This run uses the ASAP7 PDK with modified .lib files. The gates' delay, capacitance and power values were changed, so the results differ from those of the original ASAP7. The other PDK files (.lef, .gds, wire RC) are unchanged.

**config.mk**
```make
export PLATFORM = asap7
export DESIGN_NAME = mem_arbiter
export DESIGN_NICKNAME = d
export VERILOG_FILES = /design/src/rtl/mem_arb_pkg.sv /design/src/rtl/mem_arbiter_block_fill_seq.sv /design/src/rtl/mem_arbiter.sv
export SDC_FILE = /design/constraint.sdc
export NUM_CORES = 1
export LEC_CHECK = 0
export ABC_CLOCK_PERIOD_IN_PS = 243
export BUFFER_PORTS_ARGS = -buffer_cell BUFx2_ASAP7_75t_R
export CORE_MARGIN = 1
export CORE_UTILIZATION = 39
export CORNER = TC
export DETAILED_ROUTE_END_ITERATION = 7
export GPL_ROUTABILITY_DRIVEN = 0
export GPL_TIMING_DRIVEN = 0
export PLACE_DENSITY = 0.79
export SLEW_MARGIN = 20
export SYNTH_ARGS = -nofsm -noshare
export SYNTH_HDL_FRONTEND = slang
export SYNTH_SLANG_ARGS = --single-unit
export TC_NLDM_LIB_FILES = /design/modified/asap7sc7p5t_AO_RVT_TT_nldm_211120.lib /design/modified/asap7sc7p5t_INVBUF_RVT_TT_nldm_220122.lib /design/modified/asap7sc7p5t_OA_RVT_TT_nldm_211120.lib /design/modified/asap7sc7p5t_SIMPLE_RVT_TT_nldm_211120.lib /design/modified/asap7sc7p5t_SEQ_RVT_TT_nldm_220123.lib
```
**constraint.sdc**
```tcl
# times in ps, capacitances in fF
create_clock -name clk -period 243 [get_ports clk]
set_clock_uncertainty 20 [all_clocks]
set_input_delay 48.6 -clock clk [delete_from_list [all_inputs] [get_ports clk]]
set_output_delay 48.6 -clock clk [all_outputs]
set_load 1 [all_outputs]
```
**src/rtl/mem_arb_pkg.sv**
```systemverilog
// Shared constants, state/owner encodings and block address helper for the
// main-memory arbiter.
package mem_arb_pkg;

    localparam int ADDR_W          = 16;
    localparam int DATA_W          = 16;
    localparam int WORDS_PER_BLOCK = 8;
    localparam int MEM_LATENCY     = 4;
    localparam int CNT_W           = 4;
    localparam int IDX_W           = 3;

    localparam logic [ADDR_W-1:0] BLOCK_MASK  = 16'hFFF0;
    localparam logic [ADDR_W-1:0] WORD_STRIDE = 16'd2;
    localparam logic [CNT_W-1:0]  BLOCK_CNT   = CNT_W'(WORDS_PER_BLOCK);

    typedef enum logic [1:0] {
        ST_IDLE  = 2'd0,
        ST_WRITE = 2'd1,
        ST_FILL  = 2'd2,
        ST_DONE  = 2'd3
    } arb_state_t;

    typedef enum logic {
        OWNER_I = 1'b0,
        OWNER_D = 1'b1
    } owner_t;

    // The block base is 16-byte aligned, so this sum never carries out of the block.
    function automatic logic [ADDR_W-1:0] word_addr(input logic [ADDR_W-1:0] base,
                                                    input logic [IDX_W-1:0]  idx);
        return base + (ADDR_W'(idx) * WORD_STRIDE);
    endfunction

endpackage

```
**src/rtl/mem_arbiter_block_fill_seq.sv**
```systemverilog
// Block fill sequencer: issues the eight word reads of one block and counts
// returning data words, flagging the last one.
module block_fill_seq
    import mem_arb_pkg::*;
(
    input  logic              clk,
    input  logic              rst,
    input  logic              start,
    input  logic [ADDR_W-1:0] start_addr,
    input  logic              active,
    input  logic              data_valid,
    output logic              issue_en,
    output logic [ADDR_W-1:0] issue_addr,
    output logic              recv_we,
    output logic [IDX_W-1:0]  recv_idx,
    output logic              last_word
);

    logic [CNT_W-1:0]  issue_cnt;
    logic [CNT_W-1:0]  recv_cnt;
    logic [ADDR_W-1:0] base;
    logic              issue_more;

    assign issue_more = (issue_cnt < BLOCK_CNT);

    // Word 0 goes out in the grant cycle itself, so the counter restarts at 1.
    always_ff @(posedge clk or posedge rst) begin
        if (rst) begin
            issue_cnt <= '0;
            recv_cnt  <= '0;
            base      <= '0;
        end else if (start) begin
            issue_cnt <= CNT_W'(1);
            recv_cnt  <= '0;
            base      <= start_addr & BLOCK_MASK;
        end else begin
            if (active && issue_more) begin
                issue_cnt <= issue_cnt + CNT_W'(1);
            end
            if (recv_we) begin
                recv_cnt <= recv_cnt + CNT_W'(1);
            end
        end
    end

    always_comb begin
        issue_en   = start | (active & issue_more);
        issue_addr = start ? (start_addr & BLOCK_MASK)
                           : word_addr(base, issue_cnt[IDX_W-1:0]);
        recv_we    = active & data_valid & (recv_cnt < BLOCK_CNT);
        recv_idx   = recv_cnt[IDX_W-1:0];
        last_word  = recv_we & (recv_cnt == (BLOCK_CNT - CNT_W'(1)));
    end

endmodule

```
**src/rtl/mem_arbiter.sv**
```systemverilog
// Arbitrates the single main memory between I-cache fills, D-cache fills and
// D-cache write-through stores; stalls whichever side is still waiting.
//
//  state | meaning
//  IDLE  | grant point; a granted store or first fill read goes out this cycle
//  WRITE | store accepted, one turnaround cycle so the request can drop
//  FILL  | remaining block reads issued, returning words strobed to owner
//  DONE  | owner's fill_done pulse, then back to IDLE
module mem_arbiter
    import mem_arb_pkg::*;
(
    input  logic              clk,
    input  logic              rst,
    input  logic              icache_miss,
    input  logic [ADDR_W-1:0] icache_miss_addr,
    input  logic              dcache_miss,
    input  logic [ADDR_W-1:0] dcache_miss_addr,
    input  logic              dcache_wr,
    input  logic [ADDR_W-1:0] dcache_wr_addr,
    input  logic [DATA_W-1:0] dcache_wr_data,
    input  logic              mem_data_valid,
    input  logic [DATA_W-1:0] mem_data_in,
    output logic              mem_en,
    output logic              mem_wr,
    output logic [ADDR_W-1:0] mem_addr,
    output logic [DATA_W-1:0] mem_data_out,
    output logic [DATA_W-1:0] fill_word,
    output logic [IDX_W-1:0]  fill_word_idx,
    output logic              icache_fill_we,
    output logic              dcache_fill_we,
    output logic              icache_fill_done,
    output logic              dcache_fill_done,
    output logic              icache_stall,
    output logic              dcache_stall
);

    arb_state_t        state;
    arb_state_t        state_nxt;
    owner_t            owner;
    owner_t            grant_owner;
    logic              grant_wr;
    logic              grant_fill;
    logic [ADDR_W-1:0] grant_addr;
    logic              fill_active;

    logic              seq_issue_en;
    logic [ADDR_W-1:0] seq_issue_addr;
    logic              seq_recv_we;
    logic [IDX_W-1:0]  seq_recv_idx;
    logic              seq_last;

    assign fill_active = (state == ST_FILL);
    assign fill_word   = mem_data_in;

    block_fill_seq u_fill_seq (
        .clk        (clk),
        .rst        (rst),
        .start      (grant_fill),
        .start_addr (grant_addr),
        .active     (fill_active),
        .data_valid (mem_data_valid),
        .issue_en   (seq_issue_en),
        .issue_addr (seq_issue_addr),
        .recv_we    (seq_recv_we),
        .recv_idx   (seq_recv_idx),
        .last_word  (seq_last)
    );

    always_ff @(posedge clk or posedge rst) begin
        if (rst) begin
            state <= ST_IDLE;
            owner <= OWNER_I;
        end else begin
            state <= state_nxt;
            if (grant_fill) begin
                owner <= grant_owner;
            end
        end
    end

    // Grants are decoded only in IDLE; held reset suppresses them so every output stays low.
    always_comb begin
        state_nxt   = state;
        grant_wr    = 1'b0;
        grant_fill  = 1'b0;
        grant_owner = OWNER_I;
        grant_addr  = icache_miss_addr;
        case (state)
            ST_IDLE: begin
                if (!rst) begin
                    if (dcache_wr) begin
                        grant_wr  = 1'b1;
                        state_nxt = ST_WRITE;
                    end else if (dcache_miss) begin
                        grant_fill  = 1'b1;
                        grant_owner = OWNER_D;
                        grant_addr  = dcache_miss_addr;
                        state_nxt   = ST_FILL;
                    end else if (icache_miss) begin
                        grant_fill = 1'b1;
                        state_nxt  = ST_FILL;
                    end
                end
            end
            ST_WRITE: state_nxt = ST_IDLE;
            ST_FILL:  if (seq_last) state_nxt = ST_DONE;
            ST_DONE:  state_nxt = ST_IDLE;
            default:  state_nxt = ST_IDLE;
        endcase
    end

    always_comb begin
        mem_en           = 1'b0;
        mem_wr           = 1'b0;
        mem_addr         = '0;
        mem_data_out     = '0;
        fill_word_idx    = '0;
        icache_fill_we   = 1'b0;
        dcache_fill_we   = 1'b0;
        icache_fill_done = 1'b0;
        dcache_fill_done = 1'b0;

        if (grant_wr) begin
            mem_en       = 1'b1;
            mem_wr       = 1'b1;
            mem_addr     = dcache_wr_addr;
            mem_data_out = dcache_wr_data;
        end else if (seq_issue_en) begin
            mem_en   = 1'b1;
            mem_addr = seq_issue_addr;
        end

        if (seq_recv_we) begin
            fill_word_idx  = seq_recv_idx;
            icache_fill_we = (owner == OWNER_I);
            dcache_fill_we = (owner == OWNER_D);
        end

        if (state == ST_DONE) begin
            icache_fill_done = (owner == OWNER_I);
            dcache_fill_done = (owner == OWNER_D);
        end

        icache_stall = !rst && icache_miss && !icache_fill_done;
        dcache_stall = !rst && ((dcache_miss && !dcache_fill_done) ||
                                (dcache_wr && !grant_wr));
    end

endmodule

```
**asap7_excerpts/config.mk**
```make
# From asap7/config.mk (excerpt)
# The design's config.mk overrides what is set with ?=.
export DONT_USE_CELLS          = *x1p*_ASAP7* *xp*_ASAP7*
export DONT_USE_CELLS          += SDF* ICG*
export IO_PLACER_H             ?= M4
export IO_PLACER_V             ?= M5
export MIN_ROUTING_LAYER       ?= M2
export MIN_CLK_ROUTING_LAYER   ?= M4
export MAX_ROUTING_LAYER       ?= M7
```
**asap7_excerpts/tech.lef**
```lef
# From asap7/lef/asap7_tech_1x_201209.lef (excerpt)
LAYER M1
  TYPE ROUTING ;
  DIRECTION VERTICAL ;
  PITCH 0.036 ;
  WIDTH 0.018 ;
END M1
LAYER M2
  TYPE ROUTING ;
  DIRECTION HORIZONTAL ;
  WIDTH 0.018 ;
  PITCH 0.045 0.036 ;
END M2
LAYER M3
  TYPE ROUTING ;
  DIRECTION VERTICAL ;
  PITCH 0.036 ;
  WIDTH 0.018 ;
END M3
LAYER M4
  TYPE ROUTING ;
  DIRECTION HORIZONTAL ;
  PITCH 0.048 ;
  WIDTH 0.024 ;
END M4
LAYER M5
  TYPE ROUTING ;
  DIRECTION VERTICAL ;
  PITCH 0.048 ;
  WIDTH 0.024 ;
END M5
LAYER M6
  TYPE ROUTING ;
  DIRECTION HORIZONTAL ;
  PITCH 0.064 ;
  WIDTH 0.032 ;
END M6
LAYER M7
  TYPE ROUTING ;
  DIRECTION VERTICAL ;
  PITCH 0.064 ;
  WIDTH 0.032 ;
  TYPE ROUTING ;
  DIRECTION VERTICAL ;
END M7
# From asap7/lef/asap7sc7p5t_28_R_1x_220121a.lef (excerpt)
SITE asap7sc7p5t
  CLASS CORE ;
  SIZE 0.054 BY 0.270 ;
END asap7sc7p5t
```
**asap7_excerpts/setRC.tcl**
```tcl
# From asap7/setRC.tcl (excerpt)
# kohm/um and fF/um, for estimates until the routed wires are extracted.
set_layer_rc -layer M2 -resistance 4.62311E-02 -capacitance 1.84542E-01
set_layer_rc -layer M3 -resistance 3.63251E-02 -capacitance 1.53955E-01
set_layer_rc -layer M4 -resistance 2.03083E-02 -capacitance 1.89434E-01
set_layer_rc -layer M5 -resistance 1.93005E-02 -capacitance 1.71593E-01
set_layer_rc -layer M6 -resistance 1.18619E-02 -capacitance 1.76146E-01
set_layer_rc -layer M7 -resistance 1.25311E-02 -capacitance 1.47030E-01
set_wire_rc -signal -resistance 3.23151E-02 -capacitance 1.73323E-01
set_wire_rc -clock -resistance 5.13971E-02 -capacitance 1.44549E-01
```
**asap7_excerpts/modified/cells.lib**
```liberty
/* modified .lib (not the original values) */
/* An excerpt, not the whole library; the values are the modified ones that the flow read. Cells:
   for some kinds of gate, the type with the most total area after synthesis of the first run. Some
   cells of the worst setup path after layout of the first run are included. Delay tables are given
   for some arcs of that path, cut to the rows and columns near its slews and loads. Where several
   tables fit an arc's edges, the slowest sets its delay; tables that set no delay on this path are
   left out. Further tables are examples, with their first few index points only. Units and nominal
   conditions, the same in each file, are given once. Other cells, attributes and tables are
   omitted. */
/* /design/modified/asap7sc7p5t_AO_RVT_TT_nldm_211120.lib (modified) */
library (asap7sc7p5t_AO_RVT_TT_nldm_211120) {
  delay_model : table_lookup;
  capacitive_load_unit (1,ff);
  leakage_power_unit : "1pW";
  time_unit : "1ps";
  voltage_unit : "1V";
  input_threshold_pct_fall : 50;
  input_threshold_pct_rise : 50;
  nom_voltage : 0.7;
  output_threshold_pct_fall : 50;
  output_threshold_pct_rise : 50;
  slew_lower_threshold_pct_fall : 10;
  slew_lower_threshold_pct_rise : 10;
  slew_upper_threshold_pct_fall : 90;
  slew_upper_threshold_pct_rise : 90;
  lu_table_template (delay_template_7x7_x1) {
    variable_1 : input_net_transition;
    variable_2 : total_output_net_capacitance;
  }
  cell (AO221x1_ASAP7_75t_R) {
    area : 0.1458;
    leakage_power () {
      value : 150.891;
    }
    pin (Y) {
      direction : output;
      function : "(A1 * A2) + (B1 * B2) + (C)";
      timing () {
        related_pin : "B1";
        timing_sense : positive_unate;
        timing_type : combinational;
        when : "(A1 * !A2 * B2 * !C)";
        cell_rise (delay_template_7x7_x1) {
          index_1 ("5, 10, 20");
          index_2 ("0.72, 1.44, 2.88");
          values ( \
            "13.3687, 15.5449, 19.2927", \
            "14.1978, 16.3699, 20.1164", \
            "16.0463, 18.2101, 21.9571" \
          );
        }
      }
    }
    pin (A1) {
      direction : input;
      capacitance : 0.372809;
    }
    pin (A2) {
      direction : input;
      capacitance : 0.345709;
    }
    pin (B1) {
      direction : input;
      capacitance : 0.40909;
    }
    pin (B2) {
      direction : input;
      capacitance : 0.383114;
    }
    pin (C) {
      direction : input;
      capacitance : 0.38051;
    }
  }
}
/* /design/modified/asap7sc7p5t_INVBUF_RVT_TT_nldm_220122.lib (modified) */
library (asap7sc7p5t_INVBUF_RVT_TT_nldm_211120) {
  lu_table_template (delay_template_7x7_x1) {
    variable_1 : input_net_transition;
    variable_2 : total_output_net_capacitance;
  }
  power_lut_template (power_template_7x7_x1) {
    variable_1 : input_transition_time;
    variable_2 : total_output_net_capacitance;
  }
  cell (BUFx2_ASAP7_75t_R) {
    area : 0.0729;
    leakage_power () {
      value : 276.945;
    }
    pin (Y) {
      direction : output;
      function : "A";
      internal_power () {
        related_pin : "A";
        rise_power (power_template_7x7_x1) {
          index_1 ("5, 10, 20");
          index_2 ("1.44, 2.88, 5.76");
          values ( \
            "0.180745, 0.189388, 0.197193", \
            "0.176954, 0.18488, 0.193719", \
            "0.169063, 0.174123, 0.179798" \
          );
        }
      }
    }
    pin (A) {
      direction : input;
      capacitance : 0.432766;
    }
  }
  cell (BUFx6f_ASAP7_75t_R) {
    area : 0.1458;
    pin (Y) {
      direction : output;
      function : "A";
      timing () {
        related_pin : "A";
        timing_sense : positive_unate;
        timing_type : combinational;
        cell_rise (delay_template_7x7_x1) {
          index_1 ("10, 20, 40, 80");
          index_2 ("2.88, 5.76, 11.52, 23.04");
          values ( \
            "16.9125, 19.4015, 23.7878, 31.9728", \
            "20.3173, 22.7962, 27.1643, 35.342", \
            "25.4516, 28.0064, 32.4225, 40.6411", \
            "32.4525, 35.1272, 39.6202, 47.8494" \
          );
        }
      }
    }
    pin (A) {
      direction : input;
      capacitance : 0.974325;
    }
  }
  cell (INVx1_ASAP7_75t_R) {
    area : 0.04374;
    leakage_power () {
      value : 126.874;
    }
    pin (Y) {
      direction : output;
      function : "!A";
      timing () {
        related_pin : "A";
        timing_sense : negative_unate;
        timing_type : combinational;
        cell_rise (delay_template_7x7_x1) {
          index_1 ("5, 10, 20");
          index_2 ("0.72, 1.44");
          values ( \
            "4.55872, 6.49523", \
            "5.74158, 7.66649", \
            "7.65151, 10.0773" \
          );
        }
      }
    }
    pin (A) {
      direction : input;
      capacitance : 0.644725;
    }
  }
}
/* /design/modified/asap7sc7p5t_OA_RVT_TT_nldm_211120.lib (modified) */
library (asap7sc7p5t_OA_RVT_TT_nldm_211120) {
  lu_table_template (delay_template_7x7_x1) {
    variable_1 : input_net_transition;
    variable_2 : total_output_net_capacitance;
  }
  cell (OA211x2_ASAP7_75t_R) {
    area : 0.11664;
    leakage_power () {
      value : 215.487;
    }
    pin (Y) {
      direction : output;
      function : "(A1 * B * C) + (A2 * B * C)";
      timing () {
        related_pin : "A1";
        timing_sense : positive_unate;
        timing_type : combinational;
        cell_rise (delay_template_7x7_x1) {
          index_1 ("5, 10");
          index_2 ("1.44, 2.88");
          values ( \
            "23.4443, 27.1753", \
            "24.7, 28.4357" \
          );
        }
      }
    }
    pin (A1) {
      direction : input;
      capacitance : 0.453926;
    }
    pin (A2) {
      direction : input;
      capacitance : 0.480724;
    }
    pin (B) {
      direction : input;
      capacitance : 0.366245;
    }
    pin (C) {
      direction : input;
      capacitance : 0.376142;
    }
  }
}
/* /design/modified/asap7sc7p5t_SIMPLE_RVT_TT_nldm_211120.lib (modified) */
library (asap7sc7p5t_SIMPLE_RVT_TT_nldm_211120) {
  lu_table_template (delay_template_7x7_x1) {
    variable_1 : input_net_transition;
    variable_2 : total_output_net_capacitance;
  }
  power_lut_template (power_template_7x7_x1) {
    variable_1 : input_transition_time;
    variable_2 : total_output_net_capacitance;
  }
  cell (AND2x2_ASAP7_75t_R) {
    area : 0.08748;
    leakage_power () {
      value : 188.73;
    }
    pin (Y) {
      direction : output;
      function : "(A * B)";
      internal_power () {
        related_pin : "B";
        rise_power (power_template_7x7_x1) {
          index_1 ("5, 10");
          index_2 ("1.44, 2.88, 5.76");
          values ( \
            "0.14358, 0.15008, 0.156736", \
            "0.140806, 0.147235, 0.154044" \
          );
        }
      }
    }
    pin (A) {
      direction : input;
      capacitance : 0.473659;
    }
    pin (B) {
      direction : input;
      capacitance : 0.515796;
    }
  }
  cell (AND4x2_ASAP7_75t_R) {
    area : 0.11664;
    pin (Y) {
      direction : output;
      function : "(A * B * C * D)";
      timing () {
        related_pin : "B";
        timing_sense : positive_unate;
        timing_type : combinational;
        cell_rise (delay_template_7x7_x1) {
          index_1 ("10, 20, 40");
          index_2 ("1.44, 2.88, 5.76, 11.52");
          values ( \
            "26.5172, 30.0614, 35.8355, 45.6156", \
            "28.1702, 31.7253, 37.4808, 47.2589", \
            "31.7536, 35.2995, 41.0058, 50.7763" \
          );
        }
      }
    }
    pin (A) {
      direction : input;
      capacitance : 0.58222;
    }
    pin (B) {
      direction : input;
      capacitance : 0.540132;
    }
    pin (C) {
      direction : input;
      capacitance : 0.537709;
    }
    pin (D) {
      direction : input;
      capacitance : 0.5545;
    }
  }
  cell (NAND2x1_ASAP7_75t_R) {
    area : 0.08748;
    leakage_power () {
      value : 228.089;
    }
    pin (Y) {
      direction : output;
      function : "(!A) + (!B)";
      timing () {
        related_pin : "A";
        timing_sense : negative_unate;
        timing_type : combinational;
        cell_rise (delay_template_7x7_x1) {
          index_1 ("5, 10, 20");
          index_2 ("0.72, 1.44");
          values ( \
            "10.6884, 13.7415", \
            "12.4553, 15.6086", \
            "16.2232, 19.3171" \
          );
        }
      }
    }
    pin (A) {
      direction : input;
      capacitance : 1.00008;
    }
    pin (B) {
      direction : input;
      capacitance : 1.00023;
    }
  }
  cell (NOR2x1_ASAP7_75t_R) {
    area : 0.08748;
    leakage_power () {
      value : 216.646;
    }
    pin (Y) {
      direction : output;
      function : "(!A * !B)";
      timing () {
        related_pin : "A";
        timing_sense : negative_unate;
        timing_type : combinational;
        cell_rise (delay_template_7x7_x1) {
          index_1 ("5, 10");
          index_2 ("0.72, 1.44, 2.88");
          values ( \
            "5.88756, 7.66735, 11.1736", \
            "6.84139, 8.63524, 12.1597" \
          );
        }
      }
    }
    pin (A) {
      direction : input;
      capacitance : 0.841142;
    }
    pin (B) {
      direction : input;
      capacitance : 0.854431;
    }
  }
  cell (OR3x1_ASAP7_75t_R) {
    area : 0.08748;
    leakage_power () {
      value : 185.719;
    }
    pin (Y) {
      direction : output;
      function : "(A) + (B) + (C)";
      timing () {
        related_pin : "A";
        timing_sense : positive_unate;
        timing_type : combinational;
        cell_rise (delay_template_7x7_x1) {
          index_1 ("5, 10");
          index_2 ("0.72, 1.44, 2.88");
          values ( \
            "8.91415, 10.9645, 14.8611", \
            "10.0369, 12.0834, 15.9861" \
          );
        }
      }
    }
    pin (A) {
      direction : input;
      capacitance : 0.627;
    }
    pin (B) {
      direction : input;
      capacitance : 0.586246;
    }
    pin (C) {
      direction : input;
      capacitance : 0.586549;
    }
  }
  cell (TIEHIx1_ASAP7_75t_R) {
    area : 0.04374;
    leakage_power () {
      value : 2.32361;
    }
    pin (H) {
      direction : output;
      function : "1";
    }
  }
  cell (XNOR2x2_ASAP7_75t_R) {
    area : 0.16038;
    leakage_power () {
      value : 321.69;
    }
    pin (Y) {
      direction : output;
      function : "(A * B) + (!A * !B)";
      timing () {
        related_pin : "A";
        timing_sense : positive_unate;
        timing_type : combinational;
        when : "B";
        cell_rise (delay_template_7x7_x1) {
          index_1 ("5, 10");
          index_2 ("1.44, 2.88");
          values ( \
            "14.9705, 17.4971", \
            "15.7599, 18.286" \
          );
        }
      }
    }
    pin (A) {
      direction : input;
      capacitance : 1.04074;
    }
    pin (B) {
      direction : input;
      capacitance : 1.00617;
    }
  }
}
/* /design/modified/asap7sc7p5t_SEQ_RVT_TT_nldm_220123.lib (modified) */
library (asap7sc7p5t_SEQ_RVT_TT_nldm_220123) {
  lu_table_template (delay_template_7x7) {
    variable_1 : input_net_transition;
    variable_2 : total_output_net_capacitance;
  }
  power_lut_template (passive_power_template_7x1) {
    variable_1 : input_transition_time;
  }
  cell (DFFASRHQNx1_ASAP7_75t_R) {
    area : 0.37908;
    leakage_power () {
      value : 429.947;
    }
    pin (QN) {
      direction : output;
      function : "IQN";
      timing () {
        related_pin : "CLK";
        timing_sense : non_unate;
        timing_type : rising_edge;
        cell_rise (delay_template_7x7) {
          index_1 ("40, 80, 160");
          index_2 ("1.44, 2.88");
          values ( \
            "36.9223, 41.6174", \
            "41.2687, 45.9638", \
            "47.1727, 51.8676" \
          );
        }
      }
    }
    pin (CLK) {
      direction : input;
      capacitance : 0.513818;
      internal_power () {
        when : "(!D * !RESETN * !SETN * !QN)";
        rise_power (passive_power_template_7x1) {
          index_1 ("5, 10");
          values ( \
            "0.304396, 0.301083" \
          );
        }
      }
    }
    pin (D) {
      direction : input;
      capacitance : 0.623464;
    }
    pin (RESETN) {
      direction : input;
      capacitance : 0.821167;
    }
    pin (SETN) {
      direction : input;
      capacitance : 1.19819;
    }
    ff (IQN,IQNN) {
      clear : "!SETN";
      clocked_on : "CLK";
      next_state : "!D";
      preset : "!RESETN";
    }
  }
}
```
The following results are with the modified .lib, not the original.
==> The excerpt's cells in the synthesized netlist of the first run <==
{ "synth_cells_by_type": {"columns": ["cell", "n", "area_um2"], "rows": [
  ["DFFASRHQNx1", 23, 8.719],
  ["AND2x2", 21, 1.837],
  ["BUFx2", 25, 1.822],
  ["AO221x1", 12, 1.750],
  ["OR3x1", 17, 1.487],
  ["OA211x2", 12, 1.400],
  ["INVx1", 25, 1.094],
  ["BUFx6f", 7, 1.021],
  ["NOR2x1", 8, 0.700],
  ["XNOR2x2", 2, 0.321],
  ["NAND2x1", 2, 0.175],
  ["AND4x2", 1, 0.117],
  ["TIEHIx1", 1, 0.044],
  ["other types (17)", 52, 5.365],
  ["all cells", 208, 25.850]
]} }

==> Worst setup path after layout of the first run, arc by arc <==
Loads are pin plus wire capacitance. Wire resistance can move a delay away from a plain table lookup.
{ "layout_launch": {"kind": "register to output", "launch_clock_arrival_ps": 52.4} }
{ "layout_path_arcs": {"columns": ["cell", "pins", "edge_in_out", "wire_delay_in_ps", "in_slew_ps", "fanout", "output_load_fF", "cell_delay_ps", "t_out_ps"], "rows": [
  ["DFFASRHQNx1", "CLK to QN", "rise to rise", 0.0, 48.9, 2, 1.69, 38.7, 91.0],
  ["BUFx6f", "A to Y", "rise to rise", 0.0, 15.8, 4, 4.41, 20.1, 111.2],
  ["AND4x2", "B to Y", "rise to rise", 0.2, 11.4, 5, 4.65, 33.5, 144.9],
  ["BUFx6f", "A to Y", "rise to rise", 0.9, 24.6, 6, 8.18, 24.7, 170.5],
  ["BUFx6f", "A to Y", "rise to rise", 1.0, 18.8, 5, 2.84, 19.8, 191.3],
  ["AO221x1", "B1 to Y", "rise to rise", 0.2, 8.9, 1, 1.38, 15.9, 207.5],
  ["BUFx6f", "A to Y", "rise to rise", 0.2, 11.1, 1, 1.29, 15.9, 223.6]
]} }
{ "layout_capture": {"arrival_time_ps": 223.8, "required_time_ps": 174.4, "path_slack_ps": -49.4} }

The following results are with the modified .lib, not the original.
==> metrics.txt, run 1 <==
crit path kind reg2out; Clock transition at path regs 49 ps; via count 2703; TritonCTS Buffers 3; Layout Nets 457; synthesized area 25.85 µm²; relative slew slack 0.6264; root buf cell BUFx2; Avg WL per Cell 1.890 µm; P&R area growth vs syn 69.60%; yosys warns 1; pre-CTS setup slack -59.03 ps; synthesized flop and latch total 23; width of the die 10.14 µm; Min Hold Slack 5.120 ps; GRT Total Usage 0.09497; fin area 43.84 µm²; Critical Path Source Type flip-flop; HP Start dcache_wr; DRT iter0 DRCs 95; Worst Hold End state[0]; reg2reg start state[0]; Fin. Hold Viols 0; most common cell after layout, fill and taps aside BUFx2; Max Fanout on Critical Path 6; worst-path cell with the longest stage delay DFFASRHQNx1; first-pass GRT wire length 1.226 mm; final period demand of the worst path 292.4 ps; most frequent cells in the layout BUFx2 (99), BUFx6f (43), BUFx3 (34); Final period util 1.203; Die Y 10.14 µm; final max-slew violation count 0; CTS tree built; total global routing overflow 0; number of global-route vias before repair 2647; PnR Total Power 830.4 µW; Area after DPL 37.30 µm²; CP Cell Sequence BUFx6f -> AND4x2 -> BUFx6f -> BUFx6f -> AO221x1 -> BUFx6f; clock sink count 23; worst endpoint required time 174 ps; ys flop type DFFASRHQNx1; Peak supply drop 0.005130 V; Reg2Reg Capture Point u_fill_seq.recv_cnt[2]; Worst Tran Pin Value 119.6 ps; # H-tree levels 1; ANT nets after route 0; element type at the critical path end output pin; hold crit path type in2reg; post-detail-place hpwl 583.6 µm; RSZ-0062 raised after global routing yes; Power Dens Cells 18940 nW/µm²; FP Rows 29; IO Count 145; most used cell, CP BUFx6f; Placed Instances 408; Fillers 339; syn avg cell area 0.1243 µm²; final setup margin -49.36 ps; status finished with violations; Routed WL 809 µm; Initial Util 0.4076; die area 102.8 µm²; Post-Layout Cell Count 428; flop2flop setup slack 9 ps; Syn Inst Count 208; sequential-to-total area share from yosys stat 0.3373; CP arrival 224 ps; fraction of layout cells with a size suffix above 1 0.6189; Worst Hold Path Cells 3; port bufs 120; ys async rst share 1.000; drt pass-1 iters 4; worst skew pair latency 53 ps; Netlist cell types 30; Vias/cell 6.315; failing checks setup timing; FMAX 3.420 GHz; setup violators final 43; critical path's largest stage delay 39 ps; P_leak 85.76 nW; Antenna Cells 0; Worst Reg-to-Reg Cells 9; core area 63.42 µm²; CTS max path bufs 2; Post-route DRC 0; largest net degree at the start of global routing 24; # Max-Cap Violations 0
[cells in the mapped netlist, types with 3 or more instances]
library cell / instances / area [µm²]
AO21x1: 17 / 1.487
AND2x2: 21 / 1.837
BUFx6f: 7 / 1.021
AOI21x1: 3 / 0.3499
AO221x1: 12 / 1.750
OR3x1: 17 / 1.487
NOR2x1: 8 / 0.6998
DFFASRHQNx1: 23 / 8.719
INVx1: 25 / 1.094
OA211x2: 12 / 1.400
BUFx3: 8 / 0.6998
AND3x1: 5 / 0.4374
BUFx2: 25 / 1.823
[flip-flops by register name, indices dropped and copies added (netlist names)]
register              count
owner                     1
state                     2
u_fill_seq.base          12
u_fill_seq.recv_cnt       4
u_fill_seq.issue_cnt      4
[routing by layer]
metal	track usage	wire [µm]	up-vias
M5	0.05199	73	0
M1	-	-	991
M7	0	0	-
M2	0.1823	248	1372
M6	0	0	0
M3	0.1889	377	253
M4	0.04258	110	87
[how the worst max path moves through the flow]
stage                startpoint      endpoint  slack [ps]
CTS                    state[0]   mem_addr[9]         -53
detailed placement          rst  mem_addr[11]         -59
finish                 state[0]   mem_addr[9]         -49
floorplan           dcache_miss  mem_addr[10]          -4
global route           state[0]   mem_addr[9]         -54
global placement            rst  mem_addr[10]         -58
[cell families after synthesis]
kind of cell,share of synthesized area
AO/OA/AOI/OAI,0.2205
XOR/XNOR,0.01241
buffers and inverters,0.1963
flip-flops,0.3373
other,0.001692
AND/OR/NAND/NOR,0.2318
[critical path: cells and delay by family (launching register included)]
kind	cells	cell delay [ps]
DFF	1	39
AOI/OAI and AO/OA	1	16
and+or+nand+nor	1	33
buffers and inverters	4	81
[repair_timing]
item                                   in CTS  in global routing
cloned                                      4                  0
endpoints found under the hold margin      23                  0
hold buffers                                1                  0
setup endpoints to repair                  42                 43
pin swaps                                  20                 22
setup buffers                              21                  8
resized for setup                         120                 14
[area by class of cell]
class / count / area (µm²) / share of cell area
Sequential cell: 23 / 8.719 / 0.1989
Multi-Input combinational cell: 116 / 13.33 / 0.3040
Clock buffer: 3 / 0.2187 / 0.004988
Tie cell: 23 / 1.006 / 0.02295
Inverter: 26 / 1.254 / 0.02860
Tap cell: 58 / 1.691 / 0.03858
Clock inverter: 1 / 0.07290 / 0.001663
Timing Repair Buffer: 153 / 15.05 / 0.3432
Buffer: 25 / 2.508 / 0.05720
[power breakdown]
group,leakage (nW),internal (mW),switching (mW)
sequential,5.65,0.195,0.0364
combinational,79.5,0.353,0.192
clock,0.606,0.0150,0.0388
[stage by stage]
step / util / setup TNS, ps
6_report: 0.6913 / -1705
4_1_cts: 0.6710 / -1513
2_1_floorplan: - / -18.66
3_3_place_gp: 0.5880 / -1593
5_1_grt: 0.6913 / -1909
3_5_place_dp: 0.5880 / -1596
Power figures use the tool's default switching activity.
==> inputs of run 2 (changes only) <==
--- a/config.mk
+++ b/config.mk
@@ -5,15 +5,16 @@
 export SDC_FILE = /design/constraint.sdc
 export NUM_CORES = 1
 export LEC_CHECK = 0
+export ABC_AREA = 1
 export ABC_CLOCK_PERIOD_IN_PS = 243
 export BUFFER_PORTS_ARGS = -buffer_cell BUFx2_ASAP7_75t_R
 export CORE_MARGIN = 1
-export CORE_UTILIZATION = 39
+export CORE_UTILIZATION = 42
 export CORNER = TC
 export DETAILED_ROUTE_END_ITERATION = 7
 export GPL_ROUTABILITY_DRIVEN = 0
 export GPL_TIMING_DRIVEN = 0
-export PLACE_DENSITY = 0.79
+export PLACE_DENSITY = 0.8
 export SLEW_MARGIN = 20
 export SYNTH_ARGS = -nofsm -noshare
 export SYNTH_HDL_FRONTEND = slang
The following results are with the modified .lib, not the original.
==> run 2 against run 1 <==
Net effect: the flow still finishes with violations (setup timing); sequential cell count unchanged; first-iteration DRC count decreased by 55%; synthesized area increased by 21%; final area up 4.7%; sequential power about the same; via count increased by 7.6%; register-to-register slack gained 31 ps; combinational power rose by 1%; critical path type unchanged; die area grew 9.5%; maximum frequency is 9.3% higher; clock power grew 2%.
==> metrics.txt, run 2 <==
status finished with violations; failing checks setup timing; top-count cell post-synth INVx1; element type at the critical path end output pin; IO Count 145; Syn Inst Count 264; Netlist cell types 21; synthesized area 31.16 µm²; root buf cell BUFx2; setup TNS -573.0 ps; critical path's largest stage delay 42 ps; max reg flops 12; Worst Tran Pin Value 63.34 ps; CTS tree built; Largest Register u_fill_seq.base; HP Start icache_miss_addr[7]; fraction of layout cells with a size suffix above 1 0.4569; synthesized flop and latch total 23; synthesized-area fraction occupied by adder cells 0; GRT Total Usage 0.08604; post-synth top area cell DFFASRHQNx1; Routed WL 824 µm; FP Rows 31; CP arrival 199 ps; Sw Share 0.4102; drt pass-1 iters 2; die area 112.6 µm²; Reg2Reg Capture Point owner; ranking of synthesized cells by area DFFASRHQNx1 (28%), NOR3x1 (13%), AOI21x1 (12%); Fillers 414; ys async rst share 1.000; reg2reg start state[1]; Int Pwr 496.7 µW; Min Hold Slack 0.3608 ps; width of the die 10.61 µm; post-synthesis simple-gate area fraction 0.3210; core area 71.86 µm²; Die Y 10.61 µm; port bufs 119; most frequent cells in the layout BUFx2 (134), INVx1 (48), AND3x1 (36); total global routing overflow 0; via count 2908; hold crit path type in2reg; syn avg cell area 0.1180 µm²; Initial Util 0.4335; DRT iter0 DRCs 43; clock sink count 23; CP Cell Sequence BUFx3 -> NOR2x1 -> AND3x4 -> BUFx6f -> AND2x2 -> BUFx2; Sequential Power Share 0.279; yosys warns 1; Clock transition at path regs 48 ps; ys flop type DFFASRHQNx1; Fin. Hold Viols 0; most common cell after layout, fill and taps aside BUFx2; xor and xnor area share after synthesis 0; Comb pwr share 0.657; worst endpoint required time 174 ps; first-pass GRT wire length 1.268 mm; Post-Layout Cell Count 491; Compound-Gate Fraction of Synth Area 0.2358; Critical Path Start state[1]; final period demand of the worst path 267.5 ps; Max Fanout on Critical Path 7; Peak supply drop 0.004647 V; Clk pwr share 0.065; Post-route DRC 0; relative slew slack 0.8021; Vias/cell 5.923; largest net degree at the start of global routing 25; Worst Reg-to-Reg Cells 9; Largest regs u_fill_seq.base: 12 flops, u_fill_seq.issue_cnt: 4 flops, u_fill_seq.recv_cnt: 4 flops; PnR Total Power 842.3 µW; Antenna Cells 0; Area after DPL 42.62 µm²; top cells by count, synth INVx1 (51), AND3x1 (39), AOI21x1 (32); number of global-route vias before repair 2826; # H-tree levels 1; fin area 45.91 µm²; setup violators final 40; P&R area growth vs syn 47.36%; end of the critical path icache_fill_we; sequential-to-total area share from yosys stat 0.2798; RSZ-0062 raised after global routing yes; worst-path cell with the longest stage delay DFFASRHQNx1; Final period util 1.101; flop2flop setup slack 40 ps; worst skew pair latency 53 ps; Avg WL per Cell 1.678 µm; Critical Path Source Type flip-flop; net switching power 345.6 µW; TritonCTS Buffers 3; final setup margin -24.48 ps; post-detail-place hpwl 659 µm; CTS max path bufs 2; ANT nets after route 0; Layout Nets 516; # Max-Cap Violations 0; crit path kind reg2out; Power Dens Cells 18350 nW/µm²; largest family of logic cells by synthesized area simple AND/OR/NAND/NOR gates; FMAX 3.739 GHz; top cell type's share of synthesized area 0.2798; final max-slew violation count 0; Placed Instances 467; P_leak 67.96 nW
-- run 2: worst max-delay path: cells and delay by family, from the launching register on --
kind | cells | cell delay [ps]
flops | 1 | 42
simple gates | 3 | 47
buf+inv | 3 | 57
-- run 2: timing repair --
item                                    CTS  global route
hold endpoints to repair                  0             4
hold buffers                              0             4
pin swaps                                 6             4
gates resized for setup                  47             2
endpoints found under the setup margin   41            43
setup buffers                            13             2
gates cloned                              1             0
-- run 2: cells by family after synthesis --
group	count (synthesis)
and+or+nand+nor	89
AOI/OAI and AO/OA	65
buffers and inverters	86
DFF	23
other	1
-- run 2: cell type report --
class	instances	area, µm²	share of cell area
clock inverter	1	0.07290	0.001588
buffer	33	3.295	0.07177
clock buffer	3	0.2187	0.004763
sequential	23	8.719	0.1899
multi-input combinational	154	17.66	0.3846
tie	23	1.006	0.02191
timing repair buffer	139	10.69	0.2328
tap	62	1.808	0.03938
inverter	53	2.449	0.05335
-- run 2: through the flow --
stage	util	setup slack, ps
final	0.6389	-24.48
after global routing	0.6389	-32.06
after CTS	0.6320	-23.09
after detailed placement	0.5930	-23.65
after global placement	0.5930	-22.65
after floorplan	-	8.533
-- run 2: power by group through the flow --
stage | Clock [mW] | Sequential [mW] | Combinational, mW
after global placement | 0 | 0.238 | 0.456
after global routing | 0.0574 | 0.238 | 0.581
after floorplan | 0 | 0.235 | 0.350
after CTS | 0.0544 | 0.235 | 0.550
after detailed placement | 0 | 0.239 | 0.461
final | 0.0547 | 0.235 | 0.553
-- run 2: worst min-delay path by stage --
stage / depth (start not counted) / endpoint / slack, ps
CTS: 4 / u_fill_seq.base[11] / 0.6
global placement: 1 / u_fill_seq.issue_cnt[0] / 10
floorplan: 1 / u_fill_seq.issue_cnt[0] / 9
global route: 4 / u_fill_seq.base[11] / 0.08
detailed placement: 1 / u_fill_seq.issue_cnt[0] / 11
finish: 4 / u_fill_seq.base[7] / 0.4
-- run 2: routing by layer --
| metal | wire (µm) | GRT usage | vias to the layer above | share of wire |
|---|---|---|---|---|
| M1 | - | - | 1146 | - |
| M3 | 363 | 0.1621 | 220 | 0.44 |
| M4 | 98 | 0.03157 | 86 | 0.12 |
| M7 | 0 | 0 | - | 0 |
| M2 | 287 | 0.1863 | 1456 | 0.35 |
| M6 | 0 | 0 | 0 | 0 |
| M5 | 75 | 0.04304 | 0 | 0.091 |
==> inputs of run 3 (changes only) <==
==> constraint.sdc (replaced) <==
# times in ps, capacitances in fF
create_clock -name clk -period 243 [get_ports clk]
set_clock_uncertainty 20 [all_clocks]
set_input_delay 48.6 -clock clk [delete_from_list [all_inputs] [get_ports clk]]
set_output_delay 48.6 -clock clk [all_outputs]
set_load 0.5 [all_outputs]
The following results are with the modified .lib, not the original.
==> run 3 against run 2 <==
Net effect: the run still ends with setup timing unresolved; largest power group unchanged; sequential share of layout area barely moved; worst setup slack got worse by 0.13 ps; hold slack barely moved.
==> metrics.txt, run 3 (synthesis results as in run 2) <==
status finished with violations; failing checks setup timing; reg2reg start state[1]; Reg2Reg Capture Point owner; Initial Util 0.4335; HP Start icache_miss_addr[7]; Critical Path Source Type flip-flop; die area 112.6 µm²; clock sink count 23; Power Dens Cells 18140 nW/µm²; Clock transition at path regs 48 ps; final setup margin -24.61 ps; IO Count 145; pre-CTS setup slack -22.45 ps; port bufs 119; setup TNS -542.8 ps; Max Fanout on Critical Path 5; Largest regs u_fill_seq.base: 12 flops, u_fill_seq.issue_cnt: 4 flops, u_fill_seq.recv_cnt: 4 flops; relative slew slack 0.8019; drt pass-1 iters 3; post-detail-place hpwl 659 µm; ANT nets after route 0; Worst Hold End u_fill_seq.base[7]; fraction of layout cells with a size suffix above 1 0.4569; final period demand of the worst path 267.6 ps; CTS tree built; total global routing overflow 0; Worst Reg-to-Reg Cells 9; GRT Total Usage 0.08598; P_leak 67.74 nW; Avg WL per Cell 1.688 µm; Layout Nets 516; Min Hold Slack 0.3520 ps; Antenna Cells 0; largest net degree at the start of global routing 25; Largest Register u_fill_seq.base; PnR Total Power 833.7 µW; flop2flop setup slack 40 ps; # Max-Cap Violations 0; Vias/cell 5.882; Peak supply drop 0.004502 V; Fin. Hold Viols 0; DRT iter0 DRCs 40; number of global-route vias before repair 2827; hold crit path type in2reg; via count 2888; Area after DPL 42.62 µm²; core area 71.86 µm²; worst skew pair latency 53 ps; Critical Path Start state[0]; # H-tree levels 1; setup violators final 40; fin area 45.97 µm²; CTS max path bufs 2; most common cell after layout, fill and taps aside BUFx2; max reg flops 12; final max-slew violation count 0; root buf cell BUFx2; CP arrival 199 ps; Final period util 1.101; first-pass GRT wire length 1.267 mm; width of the die 10.61 µm; FMAX 3.737 GHz; TritonCTS Buffers 3; Die Y 10.61 µm; Fillers 412; Worst Tran Pin Value 63.41 ps; P&R area growth vs syn 47.55%; Worst Hold Path Cells 4; Routed WL 829 µm; FP Rows 31; Post-route DRC 0; RSZ-0062 raised after global routing yes; element type at the critical path end output pin; crit path kind reg2out; most frequent cells in the layout BUFx2 (137), INVx1 (48), AND3x1 (36); worst endpoint required time 174 ps
## run 3: changes by cell type in the layout (fill, tap and decap cells not counted)
cell    change
BUFx2       +3
BUFx3       -3
AND3x2      -1
AND3x4      +1
## run 3: metrics by stage
step | utilization | instances
floorplan | - | 286
global placement | 0.5930 | 467
detailed placement | 0.5930 | 467
CTS | 0.6293 | 485
global route | 0.6397 | 491
finish | 0.6397 | 491
## run 3: report_power, final
group | switching (mW) | internal, mW
registers | 0.0284 | 0.207
logic | 0.270 | 0.275
clock network | 0.0396 | 0.0150
total | 0.338 | 0.496
## run 3: repair_timing
| action | 4_1_cts | 5_1_grt |
|---|---|---|
| setup buffers | 13 | 2 |
| hold buffers | 0 | 4 |
| endpoints found under the hold margin | 0 | 4 |
| cloned | 1 | 0 |
| pin swaps | 5 | 5 |
| gates resized for setup | 39 | 8 |
| setup endpoints to repair | 41 | 40 |
## run 3: worst max-delay path, cell delays in order (launching register included)
cell and delay [ps]:
DFFASRHQNx1 39, BUFx3 20, AND3x4 24, NOR2x2 11
BUFx12f 20, OAI21x1 11, BUFx3 17
## run 3: metal layers
metal	GRT usage	vias to the layer above	routed length, µm
M3	0.1621	209	369
M2	0.1863	1447	292
M4	0.03120	86	92
M6	0	0	0
M1	-	1146	-
M5	0.04304	0	74
M7	0	-	0
## run 3: worst max-delay path by stage
stage              endpoint  slack (ps)  depth (start not counted)
6_report        mem_addr[6]         -25                          6
5_1_grt        mem_addr[10]         -32                          8
4_1_cts        mem_addr[13]         -23                          7
3_5_place_dp   icache_stall         -22                          5
3_3_place_gp    mem_addr[6]         -21                          9
2_1_floorplan  icache_stall          11                          4
## run 3: cell type report
| type | count | area [µm²] | share of cell area |
|---|---|---|---|
| tap | 62 | 1.808 | 0.03933 |
| timing repair buffer | 139 | 10.64 | 0.2315 |
| tie | 23 | 1.006 | 0.02188 |
| buffer | 33 | 3.295 | 0.07168 |
| clock buffer | 3 | 0.2187 | 0.004757 |
| sequential | 23 | 8.719 | 0.1897 |
| inverter | 53 | 2.449 | 0.05328 |
| clock inverter | 1 | 0.07290 | 0.001586 |
| multi-input combinational | 154 | 17.76 | 0.3863 |
